**src/rtl/pic_pkg.sv**
```systemverilog
// pic_pkg: shared types and constants for the 8259-style INTA sequencer.
package pic_pkg;

  localparam int unsigned NUM_IR  = 8;
  localparam int unsigned LEVEL_W = 3;
  localparam int unsigned BASE_W  = 5;
  localparam int unsigned VEC_W   = BASE_W + LEVEL_W;
  localparam int unsigned CNT_W   = 8;

  // Level reported when the first INTA finds no eligible request.
  localparam logic [LEVEL_W-1:0] SPURIOUS_LVL = 3'd7;

  typedef enum logic [1:0] {
    ST_IDLE,
    ST_REQ,
    ST_ACK1,
    ST_ACK2
  } pic_state_e;

  // Result of a priority search: lowest set index wins (IR0 highest).
  typedef struct packed {
    logic               valid;
    logic [LEVEL_W-1:0] level;
  } pic_sel_t;

  // Find-first-set from bit 0 upward.
  function automatic pic_sel_t find_first(input logic [NUM_IR-1:0] bits);
    pic_sel_t sel;
    sel = '0;
    for (int i = int'(NUM_IR) - 1; i >= 0; i--) begin
      if (bits[i]) begin
        sel.valid = 1'b1;
        sel.level = LEVEL_W'(i);
      end
    end
    return sel;
  endfunction

endpackage

```
**src/rtl/pic_inta_sequencer_if.sv**
```systemverilog
// pic_inta_sequencer_if: CPU-side interrupt/acknowledge bus of the PIC.
interface pic_inta_sequencer_if;

  logic                     inta_n;
  logic                     int_out;
  logic [pic_pkg::VEC_W-1:0] vector_out;
  logic                     vector_oe;

  // CPU side drives the acknowledge strobe and receives request and vector.
  modport master (output inta_n, input int_out, input vector_out, input vector_oe);
  // PIC side.
  modport slave  (input inta_n, output int_out, output vector_out, output vector_oe);

endinterface

```
**src/rtl/pic_priority_resolver.sv**
```systemverilog
// pic_priority_resolver: fully nested priority pick over pending requests,
// gated by the in-service register; also reports the top in-service level.
module pic_priority_resolver
  import pic_pkg::*;
(
  input  logic [NUM_IR-1:0] req,
  input  logic [NUM_IR-1:0] isr,
  output pic_sel_t          win_c,
  output pic_sel_t          isr_top_c
);

  pic_sel_t req_sel;

  // A request wins only if strictly higher priority than every in-service level.
  always_comb begin
    req_sel   = find_first(req);
    isr_top_c = find_first(isr);
    win_c     = req_sel;
    if (isr_top_c.valid && (req_sel.level >= isr_top_c.level)) begin
      win_c.valid = 1'b0;
    end
  end

endmodule

```
**src/rtl/pic_inta_sequencer.sv**
```systemverilog
// pic_inta_sequencer: IRR/ISR bookkeeping and the two-pulse INTA handshake.
// Optional auto-EOI (aeoi port) is built when PIC_AEOI_EN is defined.
module pic_inta_sequencer
  import pic_pkg::*;
#(
  parameter int unsigned INTA_TIMEOUT = 255
) (
  input  logic                clk,
  input  logic                rst_n,
  input  logic                init_done,
  input  logic                ltim,
  input  logic [BASE_W-1:0]   vec_base,
  input  logic [NUM_IR-1:0]   imr,
  input  logic [NUM_IR-1:0]   irq,
  input  logic                eoi_valid,
  input  logic                eoi_specific,
  input  logic [LEVEL_W-1:0]  eoi_level,
`ifdef PIC_AEOI_EN
  input  logic                aeoi,
`endif
  pic_inta_sequencer_if.slave bus,
  output logic [NUM_IR-1:0]   irr,
  output logic [NUM_IR-1:0]   isr
);

  pic_state_e          state_q, state_d;
  logic [NUM_IR-1:0]   irq_q, irr_q, irr_d, isr_q, isr_d;
  logic                inta_q;
  logic [CNT_W-1:0]    cnt_q, cnt_d;
  logic [LEVEL_W-1:0]  lvl_q, lvl_d;
  logic                real_q, real_d;
  logic                int_out_q, int_out_d;
  logic                oe_q, oe_d;
  logic [VEC_W-1:0]    vec_q, vec_d;
  logic                inta_fall_c;
  pic_sel_t            win_c, isr_top_c;

  pic_priority_resolver u_resolver (
    .req       (irr_q & ~imr),
    .isr       (isr_q),
    .win_c     (win_c),
    .isr_top_c (isr_top_c)
  );

  assign inta_fall_c = inta_q & ~bus.inta_n;

  // Next-state, register updates and registered output values.
  always_comb begin
    state_d = state_q;
    irr_d   = ltim ? irq : (irr_q | (irq & ~irq_q));
    isr_d   = isr_q;
    cnt_d   = '0;
    lvl_d   = lvl_q;
    real_d  = real_q;

    if (!init_done) begin
      state_d = ST_IDLE;
      irr_d   = '0;
      isr_d   = '0;
    end else begin
      if (eoi_valid) begin
        if (eoi_specific) begin
          isr_d[eoi_level] = 1'b0;
        end else if (isr_top_c.valid) begin
          isr_d[isr_top_c.level] = 1'b0;
        end
      end

      unique case (state_q)
        ST_IDLE: begin
          if (win_c.valid) state_d = ST_REQ;
        end
        ST_REQ: begin
          if (inta_fall_c) begin
            state_d = ST_ACK1;
            real_d  = win_c.valid;
            lvl_d   = win_c.valid ? win_c.level : SPURIOUS_LVL;
            if (win_c.valid) begin
              isr_d[win_c.level] = 1'b1;
              irr_d[win_c.level] = 1'b0;
            end
          end else if (!win_c.valid) begin
            state_d = ST_IDLE;
          end
        end
        ST_ACK1: begin
          if (inta_fall_c) begin
            state_d = ST_ACK2;
          end else if (cnt_q == CNT_W'(INTA_TIMEOUT - 1)) begin
            state_d = ST_IDLE;
            if (real_q) isr_d[lvl_q] = 1'b0;
          end else begin
            cnt_d = cnt_q + CNT_W'(1);
          end
        end
        ST_ACK2: begin
          if (bus.inta_n) begin
            state_d = ST_IDLE;
`ifdef PIC_AEOI_EN
            if (aeoi && real_q) isr_d[lvl_q] = 1'b0;
`endif
          end
        end
      endcase
    end

    int_out_d = (state_d == ST_REQ) || (state_d == ST_ACK1);
    oe_d      = (state_d == ST_ACK2);
    vec_d     = oe_d ? {vec_base, lvl_d} : '0;
  end

  // State and output registers with synchronous active-low reset.
  always_ff @(posedge clk) begin
    if (!rst_n) begin
      state_q   <= ST_IDLE;
      irq_q     <= '0;
      inta_q    <= 1'b1;
      irr_q     <= '0;
      isr_q     <= '0;
      cnt_q     <= '0;
      lvl_q     <= '0;
      real_q    <= 1'b0;
      int_out_q <= 1'b0;
      oe_q      <= 1'b0;
      vec_q     <= '0;
    end else begin
      state_q   <= state_d;
      irq_q     <= irq;
      inta_q    <= bus.inta_n;
      irr_q     <= irr_d;
      isr_q     <= isr_d;
      cnt_q     <= cnt_d;
      lvl_q     <= lvl_d;
      real_q    <= real_d;
      int_out_q <= int_out_d;
      oe_q      <= oe_d;
      vec_q     <= vec_d;
    end
  end

  assign bus.int_out    = int_out_q;
  assign bus.vector_out = vec_q;
  assign bus.vector_oe  = oe_q;
  assign irr            = irr_q;
  assign isr            = isr_q;

endmodule

```
**src/flat_wrapper.sv**
```systemverilog
// flat-port wrapper written by rule: the top's interface ports become plain ports
module pic_inta_sequencer_flat import pic_pkg::*;
#(
  parameter int unsigned INTA_TIMEOUT = 255
)
  (clk, rst_n, init_done, ltim, vec_base, imr, irq, eoi_valid, eoi_specific, eoi_level, irr, isr, bus_inta_n, bus_int_out, bus_vector_out, bus_vector_oe);
  pic_inta_sequencer_if bus_i ();
  input  logic clk;
  input  logic rst_n;
  input  logic init_done;
  input  logic ltim;
  input  logic [BASE_W-1:0] vec_base;
  input  logic [NUM_IR-1:0] imr;
  input  logic [NUM_IR-1:0] irq;
  input  logic eoi_valid;
  input  logic eoi_specific;
  input  logic [LEVEL_W-1:0] eoi_level;
  output logic [NUM_IR-1:0] irr;
  output logic [NUM_IR-1:0] isr;
  input wire logic [$bits(bus_i.inta_n)-1:0] bus_inta_n;
  output wire logic [$bits(bus_i.int_out)-1:0] bus_int_out;
  output wire logic [$bits(bus_i.vector_out)-1:0] bus_vector_out;
  output wire logic [$bits(bus_i.vector_oe)-1:0] bus_vector_oe;
  assign bus_i.inta_n = bus_inta_n;
  assign bus_int_out = bus_i.int_out;
  assign bus_vector_out = bus_i.vector_out;
  assign bus_vector_oe = bus_i.vector_oe;
  pic_inta_sequencer #(.INTA_TIMEOUT(INTA_TIMEOUT)) u_core (.clk(clk), .rst_n(rst_n), .init_done(init_done), .ltim(ltim), .vec_base(vec_base), .imr(imr), .irq(irq), .eoi_valid(eoi_valid), .eoi_specific(eoi_specific), .eoi_level(eoi_level), .bus(bus_i), .irr(irr), .isr(isr));
endmodule
```
**config.mk**
```make
export PLATFORM = asap7
export DESIGN_NAME = pic_inta_sequencer_flat
export DESIGN_NICKNAME = d
export VERILOG_FILES = /design/src/rtl/pic_pkg.sv /design/src/rtl/pic_inta_sequencer_if.sv /design/src/rtl/pic_priority_resolver.sv /design/src/rtl/pic_inta_sequencer.sv /design/src/flat_wrapper.sv
export SDC_FILE = /design/constraint.sdc
export NUM_CORES = 1
export LEC_CHECK = 0
export BUFFER_PORTS_ARGS = -buffer_cell BUFx4_ASAP7_75t_R
export CAP_MARGIN = 20
export CORE_MARGIN = 1
export CORE_UTILIZATION = 30
export CORNER = TC
export CTS_BUF_LIST = BUFx2_ASAP7_75t_R BUFx4_ASAP7_75t_R BUFx8_ASAP7_75t_R
export DETAILED_ROUTE_END_ITERATION = 10
export PLACE_DENSITY = 0.52
export SLEW_MARGIN = 0
export SYNTH_ARGS = -nofsm -noshare
export SYNTH_HDL_FRONTEND = slang
export SYNTH_SLANG_ARGS = --single-unit
```
**constraint.sdc**
```tcl
# times in ps, capacitances in fF
create_clock -name clk -period 290 [get_ports clk]
set_input_delay 87 -clock clk [delete_from_list [all_inputs] [get_ports clk]]
set_output_delay 87 -clock clk [all_outputs]
set_load 1 [all_outputs]
```
==> results.toml, run 1 <==
[cts]
clkTransAtPathRegs_ps = 31
cts_made_buffers = 5
clock_latency_ps = 60
cts_tree = "built"
clock-sinks = 49
htree_num_levels = 2
clockBufferDepth = 2
cts_root_buf = "BUFx4"

[synth]
synth_top_cell_area_share_pct = 38.06
yosys_warnings = 1
synthDistinctLibCells = 33
synthesis.instances = 306
async_reset_ff_share_pct = 0
ys_ff_latch = 49
yosys.area.top_type = "DFFHQNx1"
synth.most_common_cell = "INVx1"
synth.area.top_cells = "DFFHQNx1 38%, AND2x2 6.3%, AND3x1 6.1%"
syn_nets = 337
avgSynthCellArea_um2 = 0.1227
ys.flop_type = "DFFHQNx1"
syn-cell-area_um2 = 37.54
synth_seq_area_share_pct = 38.06
yosys-top-cells-count = "50 x INVx1, 49 x DFFHQNx1, 27 x AND2x2"

[layout]
fillers = 673
register_area_um2 = 14.29
diodes = 0
final_nets = 445
areaGrowthSynthToFinish_pct = 34.79
multi_input_area_um2 = 20.83
drive_gt1_share_pct = 45.30
layout.cells.non_filler = 497
final_core_util_pct = 41.10
post-route-cell-area_um2 = 50.61

[min_path]
hold_depth = 2
min_to = "u_core.bus.vector_out[3]"
hold_path_startpoint = "vec_base[0]"
hold_class = "input port to flop"

[route]
drt-initial-drc-count = 58
via_count = 3046
first_pass_iters = 4
vias_per_cell = 6.129
post-route-drc-count = 0
routed_wl_um = 866
antenna_left = 0
wl_per_cell_um = 1.742

[timing]
maxSlewViolCount = 0
fmax_mhz = 3283
period_minus_slack_ps = 304.6
postLayoutSetupSlackWorst_ps = -14.60
worst_pin_slew_ps = 62.07
setup_viol = 20
rsz0062_at_grt = "yes"
period_share_pct = 105.0
relSlewSlack_pct = 80.60
finalClockSkew_ps = 4.354
setup_tns_ps = -136.8
hold_viol = 0
hold_ws_ps = 46.01

[power]
power_density_nw_per_um2 = 7631
leakage_nw = 53.30
power_mw = 0.3862
ir_drop_v = 0.002876

[setup_path]
cpMostUsedCell = "AOI21x1"
cp_data_arrival_time_ps = 364
r2r-start = "u_core.irr[0]"
crit_chain = "OA22x2 > AO33x2 > AOI21x1 > AO32x2 > AOI21x1 > OR4x1 > OA211x2"
r2r_cells = 7
crit_path_max_incr_delay_ps = 72
critPathRequiredTime_ps = 349
end_kind = "flop"
worst-r2r-setup-slack_ps = -15
cp_max_fo = 5
start_kind = "flop"
crit_slowest_cell = "DFFHQNx1"
r2r_end = "u_core.irr[0]"
crit_type = "flop to flop"

[global_route]
grt_pass1_vias = 2927
track_usage_pct = 6.162
gr-total-overflow = 0
grt_pass1_wl_mm = 1.400
grt_max_degree = 17

[run_status]
violations = "negative setup slack"
outcome = "complete, but fails checks"

[placed_design]
portBuffers = 56
dp_cells = 487
gp_congestion = 0.5283
place_ws_ps = -58.81
dpl.hpwl_um = 711.5
place_area_um2 = 49.53

[floorplan]
rows = 41
die_w_um = 13.19
die-area_um2 = 173.9
dieHeight_um = 13.19
ios = 57
start_util_pct = 30.49
core-area_um2 = 123.1

[job]
maxCapViolCount = 0
[worst max path at each step]
stage                   from             to  slack [ps]  cells past startpoint
2_1_floorplan         imr[1]  u_core.irr[2]         -25                      7
3_3_place_gp          imr[0]  u_core.irr[7]         -55                      8
3_5_place_dp          imr[0]  u_core.irr[1]         -59                      8
4_1_cts        u_core.irr[0]  u_core.irr[0]         -13                      7
5_1_grt        u_core.irr[0]  u_core.irr[0]         -20                      7
6_report       u_core.irr[0]  u_core.irr[0]         -15                      7
[power breakdown]
| part | leakage [nW] | total, mW | switching (mW) | internal [mW] |
|---|---|---|---|---|
| clock network | 0.904 | 0.107 | 0.0703 | 0.0369 |
| registers | 10.8 | 0.206 | 0.00297 | 0.203 |
| logic | 41.6 | 0.0733 | 0.0325 | 0.0408 |
[layout make-up]
cell class / count / share of cell area (%)
clock buffer: 5 / 1.008
clock inverter: 3 / 0.5186
inverter: 50 / 4.350
multi-input combinational: 203 / 41.17
sequential: 49 / 28.23
tap: 82 / 4.725
timing repair buffer: 105 / 19.99
[logic make-up after synthesis]
family / after synthesis / synth area share [%]
AOI/OAI and AO/OA: 90 / 27.26
adders and majority gates: 1 / 0.3495
and+or+nand+nor: 111 / 27.07
buffers and inverters: 54 / 6.835
DFF: 49 / 38.06
xor gates and xnor gates: 1 / 0.4272
[registers in the layout, summed over array words and instances (netlist names)]
signal,cells
u_core.irq_q,8
u_core.cnt_q,8
u_core.bus.vector_oe,1
u_core.real_q,1
u_core.isr,8
u_core.bus.int_out,1
u_core.inta_q,1
u_core.state_q,2
u_core.lvl_q,3
u_core.irr,8
u_core.bus.vector_out,8
[critical path, delay by kind of cell (launching register included)]
kind / cells / cell delay, ps
AND/OR/NAND/NOR: 1 / 46
flip-flops: 1 / 72
AO/OA/AOI/OAI: 6 / 186
[routing by layer]
| metal | wire (um) | share of wire, % | track usage, % |
|---|---|---|---|
| M5 | 33 | 3.8 | 2.062 |
| M7 | 0 | 0 | 0 |
| M4 | 47 | 5.4 | 2.079 |
| M2 | 388 | 45 | 14.21 |
| M3 | 396 | 46 | 11.86 |
| M6 | 0 | 0 | 0 |
[repair_timing]
item                                    CTS  global route
pin swaps                                27            12
hold buffers                              0             0
resized for setup                         2             1
endpoints found under the setup margin   24            27
setup buffers                             2             0
[cell usage in the layout, fill, tap and decap left out, drive strengths merged, types with 7 or more instances in the layout]
cell / Yosys / final
AND2: 28 / 28
INV: 50 / 53
NAND2: 23 / 23
NOR2: 8 / 8
OAI22: 7 / 7
AND3: 27 / 27
DFFHQN: 49 / 49
OA21: 13 / 13
AO21: 25 / 25
AO32: 10 / 10
BUF: 4 / 110
OA211: 13 / 13
AOI21: 8 / 8
Note: power is estimated with default switching activity, not from simulation.
==> inputs of run 2 (changes only) <==
Settings changed: CTS_CLUSTER_SIZE set to 10, PLACE_DENSITY 0.52 to unset.
Clock period 290 ps to 350 ps, I/O delays scaled along.
==> results.toml, run 2 (same netlist as run 1, synthesis figures left out) <==
[placed_design]
gp_congestion = 0.5168
dpl.hpwl_um = 680.4
portBuffers = 56
place_ws_ps = -20.74
place_area_um2 = 46.20

[cts]
ctsHoldBuffers = 0
cts_made_buffers = 5
cts_tree = "built"
cts_root_buf = "BUFx4"
htree_num_levels = 2
clkTransAtPathRegs_ps = 31
clock-sinks = 49
clockBufferDepth = 2
clock_latency_ps = 60
ctsResizeCount = 0
cts_setup_buffers = 0

[global_route]
gr-total-overflow = 0
grt_max_degree = 18
grt_pass1_vias = 2838
track_usage_pct = 5.816
grt_pass1_wl_mm = 1.329

[route]
first_pass_iters = 4
wl_m3_um = 394
dr.max_layer_used = "M5"
antenna_left = 0
vias_per_cell = 6.445
post-route-drc-count = 0
drt-initial-drc-count = 87
wl_m2_um = 350
wl_per_cell_um = 1.812
routed_wl_um = 830
via_count = 2952
wl_m4_um = 57

[floorplan]
dieHeight_um = 13.19
rows = 41
core-area_um2 = 123.1
die_w_um = 13.19
die-area_um2 = 173.9
ios = 57
start_util_pct = 30.49

[layout]
register_area_um2 = 14.29
final_common_cell = "BUFx4"
final_cell_mix = "61 x BUFx4, 50 x INVx1, 49 x DFFHQNx1"
fillers = 613
post-route-cell-area_um2 = 47.04
multi_input_area_um2 = 20.69
final_core_util_pct = 38.20
diodes = 0
areaGrowthSynthToFinish_pct = 25.28
final_nets = 406
drive_gt1_share_pct = 38.56

[setup_path]
crit_type = "flop to flop"
cp_data_arrival_time_ps = 384
start_kind = "flop"
end_kind = "flop"
critPathRequiredTime_ps = 411
cp_max_fo = 6

[timing]
maxSlewViolCount = 0
period_share_pct = 92.53
setup_tns_ps = 0
relSlewSlack_pct = 68.03
period_minus_slack_ps = 323.9
rsz0062_at_grt = "no"
hold_viol = 0
fmax_mhz = 3088
postLayoutSetupSlackWorst_ps = 26.14
setup_viol = 0
finalClockSkew_ps = 4.392
worst_pin_slew_ps = 102.3

[power]
ir_drop_v = 0.002528
power_density_nw_per_um2 = 6767
leakage_nw = 45.69
power_mw = 0.3183

[min_path]
hold_class = "flop to flop"

[job]
maxCapViolCount = 0

[run_status]
outcome = "finished clean"
run 2: through the flow:
stage	hold WS, ps	instances
after detailed placement	59.84	450
after global routing	61.12	458
final	58.43	458
after CTS	59.01	458
after floorplan	57.28	306
after global placement	59.65	450
run 2: per-layer routing:
layer | global-route usage, % | up-vias
M3 | 11.49 | 157
M2 | 13.55 | 1545
M4 | 1.718 | 40
M5 | 1.640 | 0
M1 | - | 1210
M6 | 0 | 0
M7 | 0 | -
run 2: area by class of cell:
cell class	count	share of cell area, %
Multi-Input combinational cell	203	43.99
Inverter	50	4.650
Clock buffer	5	1.085
Tap cell	82	5.084
Timing Repair Buffer	66	14.14
Clock inverter	3	0.6820
Sequential cell	49	30.38
run 2: power by group:
part / total [mW] / leakage [nW] / internal (mW) / switching [mW]
registers: 0.171 / 10.8 / 0.168 / 0.00275
logic: 0.0556 / 33.8 / 0.0302 / 0.0254
clock network: 0.0920 / 1.01 / 0.0317 / 0.0603
run 2: critical path, stage by stage, from the launching register on:
cell,delay (ps)
DFFHQNx1,76
OA22x2,40
AO33x2,42
AOI21x1,19
AO32x2,38
AOI21x1,17
OR4x1,49
OA211x2,43
run 2: final timing paths:
| kind | startpoint | end | slack (ps) | depth (start not counted) |
|---|---|---|---|---|
| worst max-delay path | u_core.irr[0] | u_core.irr[0] | 26 | 7 |
| worst min register to register | u_core.cnt_q[7] | u_core.cnt_q[7] | 58 | 1 |
| worst min-delay path | u_core.cnt_q[7] | u_core.cnt_q[7] | 58 | 1 |
| worst max register to register | u_core.irr[0] | u_core.irr[0] | 26 | 7 |
==> inputs of run 3 (changes only) <==
Settings changed: ABC_AREA set to 1.
==> results.toml, run 3 <==
[synth]
synth_compound_area_share_pct = 20.06
ys_ff_latch = 49
synth_comb_area_leader = "simple AND/OR/NAND/NOR gates"
yosys-top-cells-count = "65 x INVx1, 49 x DFFHQNx1, 35 x NOR2x1"
synth_top_cell_area_share_pct = 37.02
synth.most_common_cell = "INVx1"
ys.flop_type = "DFFHQNx1"
syn-cell-area_um2 = 38.59
yosys.area.top_type = "DFFHQNx1"
synthDistinctLibCells = 27
synthesis.instances = 330
yosys.area_share.simple_pct = 34.15
yosys_warnings = 1
syn_nets = 361
synth.area.top_cells = "DFFHQNx1 37%, NOR2x1 7.9%, NAND2x1 7.5%"
avgSynthCellArea_um2 = 0.1169
synth_xor_area_share_pct = 0
synth_fa_ha_area_share_pct = 0
async_reset_ff_share_pct = 0
synth_seq_area_share_pct = 37.02

[layout]
fillers = 680
layout.cells.non_filler = 486
register_area_um2 = 14.29
diodes = 0
final_cell_mix = "65 x INVx1, 61 x BUFx4, 49 x DFFHQNx1"
final_core_util_pct = 38.95
post-route-cell-area_um2 = 48.67
multi_input_area_um2 = 20.92
final_nets = 434
areaGrowthSynthToFinish_pct = 26.11
drive_gt1_share_pct = 32.67
final_common_cell = "INVx1"

[power]
power.switching_mw = 0.08593
p_int_mw = 0.2250
ir_drop_v = 0.002723
sequentialPowerShare_pct = 54.6
sw_frac_of_total_pct = 27.63
leakage_nw = 46.35
power_density_nw_per_um2 = 6390
power_frac_comb_pct = 17.1
clkPwrFrac_pct = 28.3

[timing]
finalClockSkew_ps = 4.491
rsz0062_at_grt = "no"
hold_viol = 0
worst_pin_slew_ps = 112.2
period_minus_slack_ps = 316.5
setup_viol = 0
relSlewSlack_pct = 64.93
postLayoutSetupSlackWorst_ps = 33.48
fmax_mhz = 3159
period_share_pct = 90.44
hold_ws_ps = 67.81
maxSlewViolCount = 0

[cts]
cts_root_buf = "BUFx4"
clock-sinks = 49
clockBufferDepth = 2
clkTransAtPathRegs_ps = 28
ctsResizeCount = 0
ctsHoldBuffers = 0
htree_num_levels = 2
clock_latency_ps = 60
cts_made_buffers = 5
cts_setup_buffers = 0
cts_tree = "built"

[global_route]
grt_pass1_wl_mm = 1.209
grt_pass1_vias = 2734
grt_max_degree = 17
gr-total-overflow = 0
track_usage_pct = 5.238

[route]
wl_per_cell_um = 1.500
antenna_left = 0
wl_m3_um = 323
post-route-drc-count = 0
wl_m4_um = 54
routed_wl_um = 729
dr.max_layer_used = "M5"
first_pass_iters = 3
via_count = 2720
vias_per_cell = 5.597
wl_m2_um = 319
drt-initial-drc-count = 41

[placed_design]
portBuffers = 56
gp_congestion = 0.5306
dpl.hpwl_um = 619.9
dp_cells = 478
place_ws_ps = -24.78
place_area_um2 = 47.71

[setup_path]
end_kind = "flop"
cp_data_arrival_time_ps = 362
start_kind = "flop"
cp_max_fo = 9
critPathRequiredTime_ps = 396
crit_type = "flop to flop"

[floorplan]
core-area_um2 = 124.9
die-area_um2 = 178.0
start_util_pct = 30.89
die_w_um = 13.34
ios = 57
rows = 41
dieHeight_um = 13.34

[job]
maxCapViolCount = 0

[run_status]
outcome = "finished clean"

[min_path]
hold_class = "input port to flop"
==> run 3: power groups by stage <==
stage / registers [mW] / clock network [mW] / logic [mW]
finish: 0.170 / 0.0881 / 0.0531
global route: 0.170 / 0.0962 / 0.0560
CTS: 0.170 / 0.0904 / 0.0537
detailed placement: 0.177 / 0 / 0.0536
global placement: 0.177 / 0 / 0.0534
floorplan: 0.177 / 0 / 0.0338
==> run 3: logic make-up (layout without fill, tap and decap cells) <==
| kind of cell | Yosys count | after routing |
|---|---|---|
| buffers and inverters | 73 | 147 |
| AND/OR/NAND/NOR | 138 | 138 |
| AO/OA/AOI/OAI | 70 | 70 |
| flip-flops | 49 | 49 |
==> run 3: cell type report <==
class | instances | share of cell area, %
inverters | 68 | 6.201
clock inverters | 3 | 0.9287
multi-input cells | 208 | 42.99
flip-flops and latches | 49 | 29.36
clock buffers | 5 | 1.049
repair buffers | 71 | 14.56
well taps | 82 | 4.913
==> run 3: critical path: stages, from the launching register on <==
cell and delay, ps:
DFFHQNx1 65, AND2x2 26, INVx1 13, NOR2x1 24
NAND2x1 21, NAND3x1 19, OAI21x1 15, AOI21x1 20
OAI21x1 20, OAI21x1 30, NAND3x2 31, NOR2x1 16
==> run 3: layer usage <==
metal / track usage [%] / vias to the layer above
M6: 0 / 0
M5: 1.948 / 0
M3: 9.962 / 116
M4: 1.924 / 35
M2: 11.88 / 1387
M7: 0 / -
M1: - / 1182
==> run 3: path summary, 6_finish.rpt <==
path	start	end	slack (ps)	depth (start not counted)
worst max register to register	u_core.isr[3]	u_core.bus.vector_out[7]	33	11
worst min register to register	u_core.cnt_q[1]	u_core.cnt_q[1]	69	2
worst min-delay path	rst_n	u_core.inta_q	68	2
worst max-delay path	u_core.isr[3]	u_core.bus.vector_out[7]	33	11
==> run 3: metrics by stage <==
stage | total power [mW] | TNS (ps)
floorplan | 0.2106 | 0
global placement | 0.2304 | -330.5
detailed placement | 0.2305 | -424.2
CTS | 0.3140 | 0
global route | 0.3221 | 0
finish | 0.3110 | 0
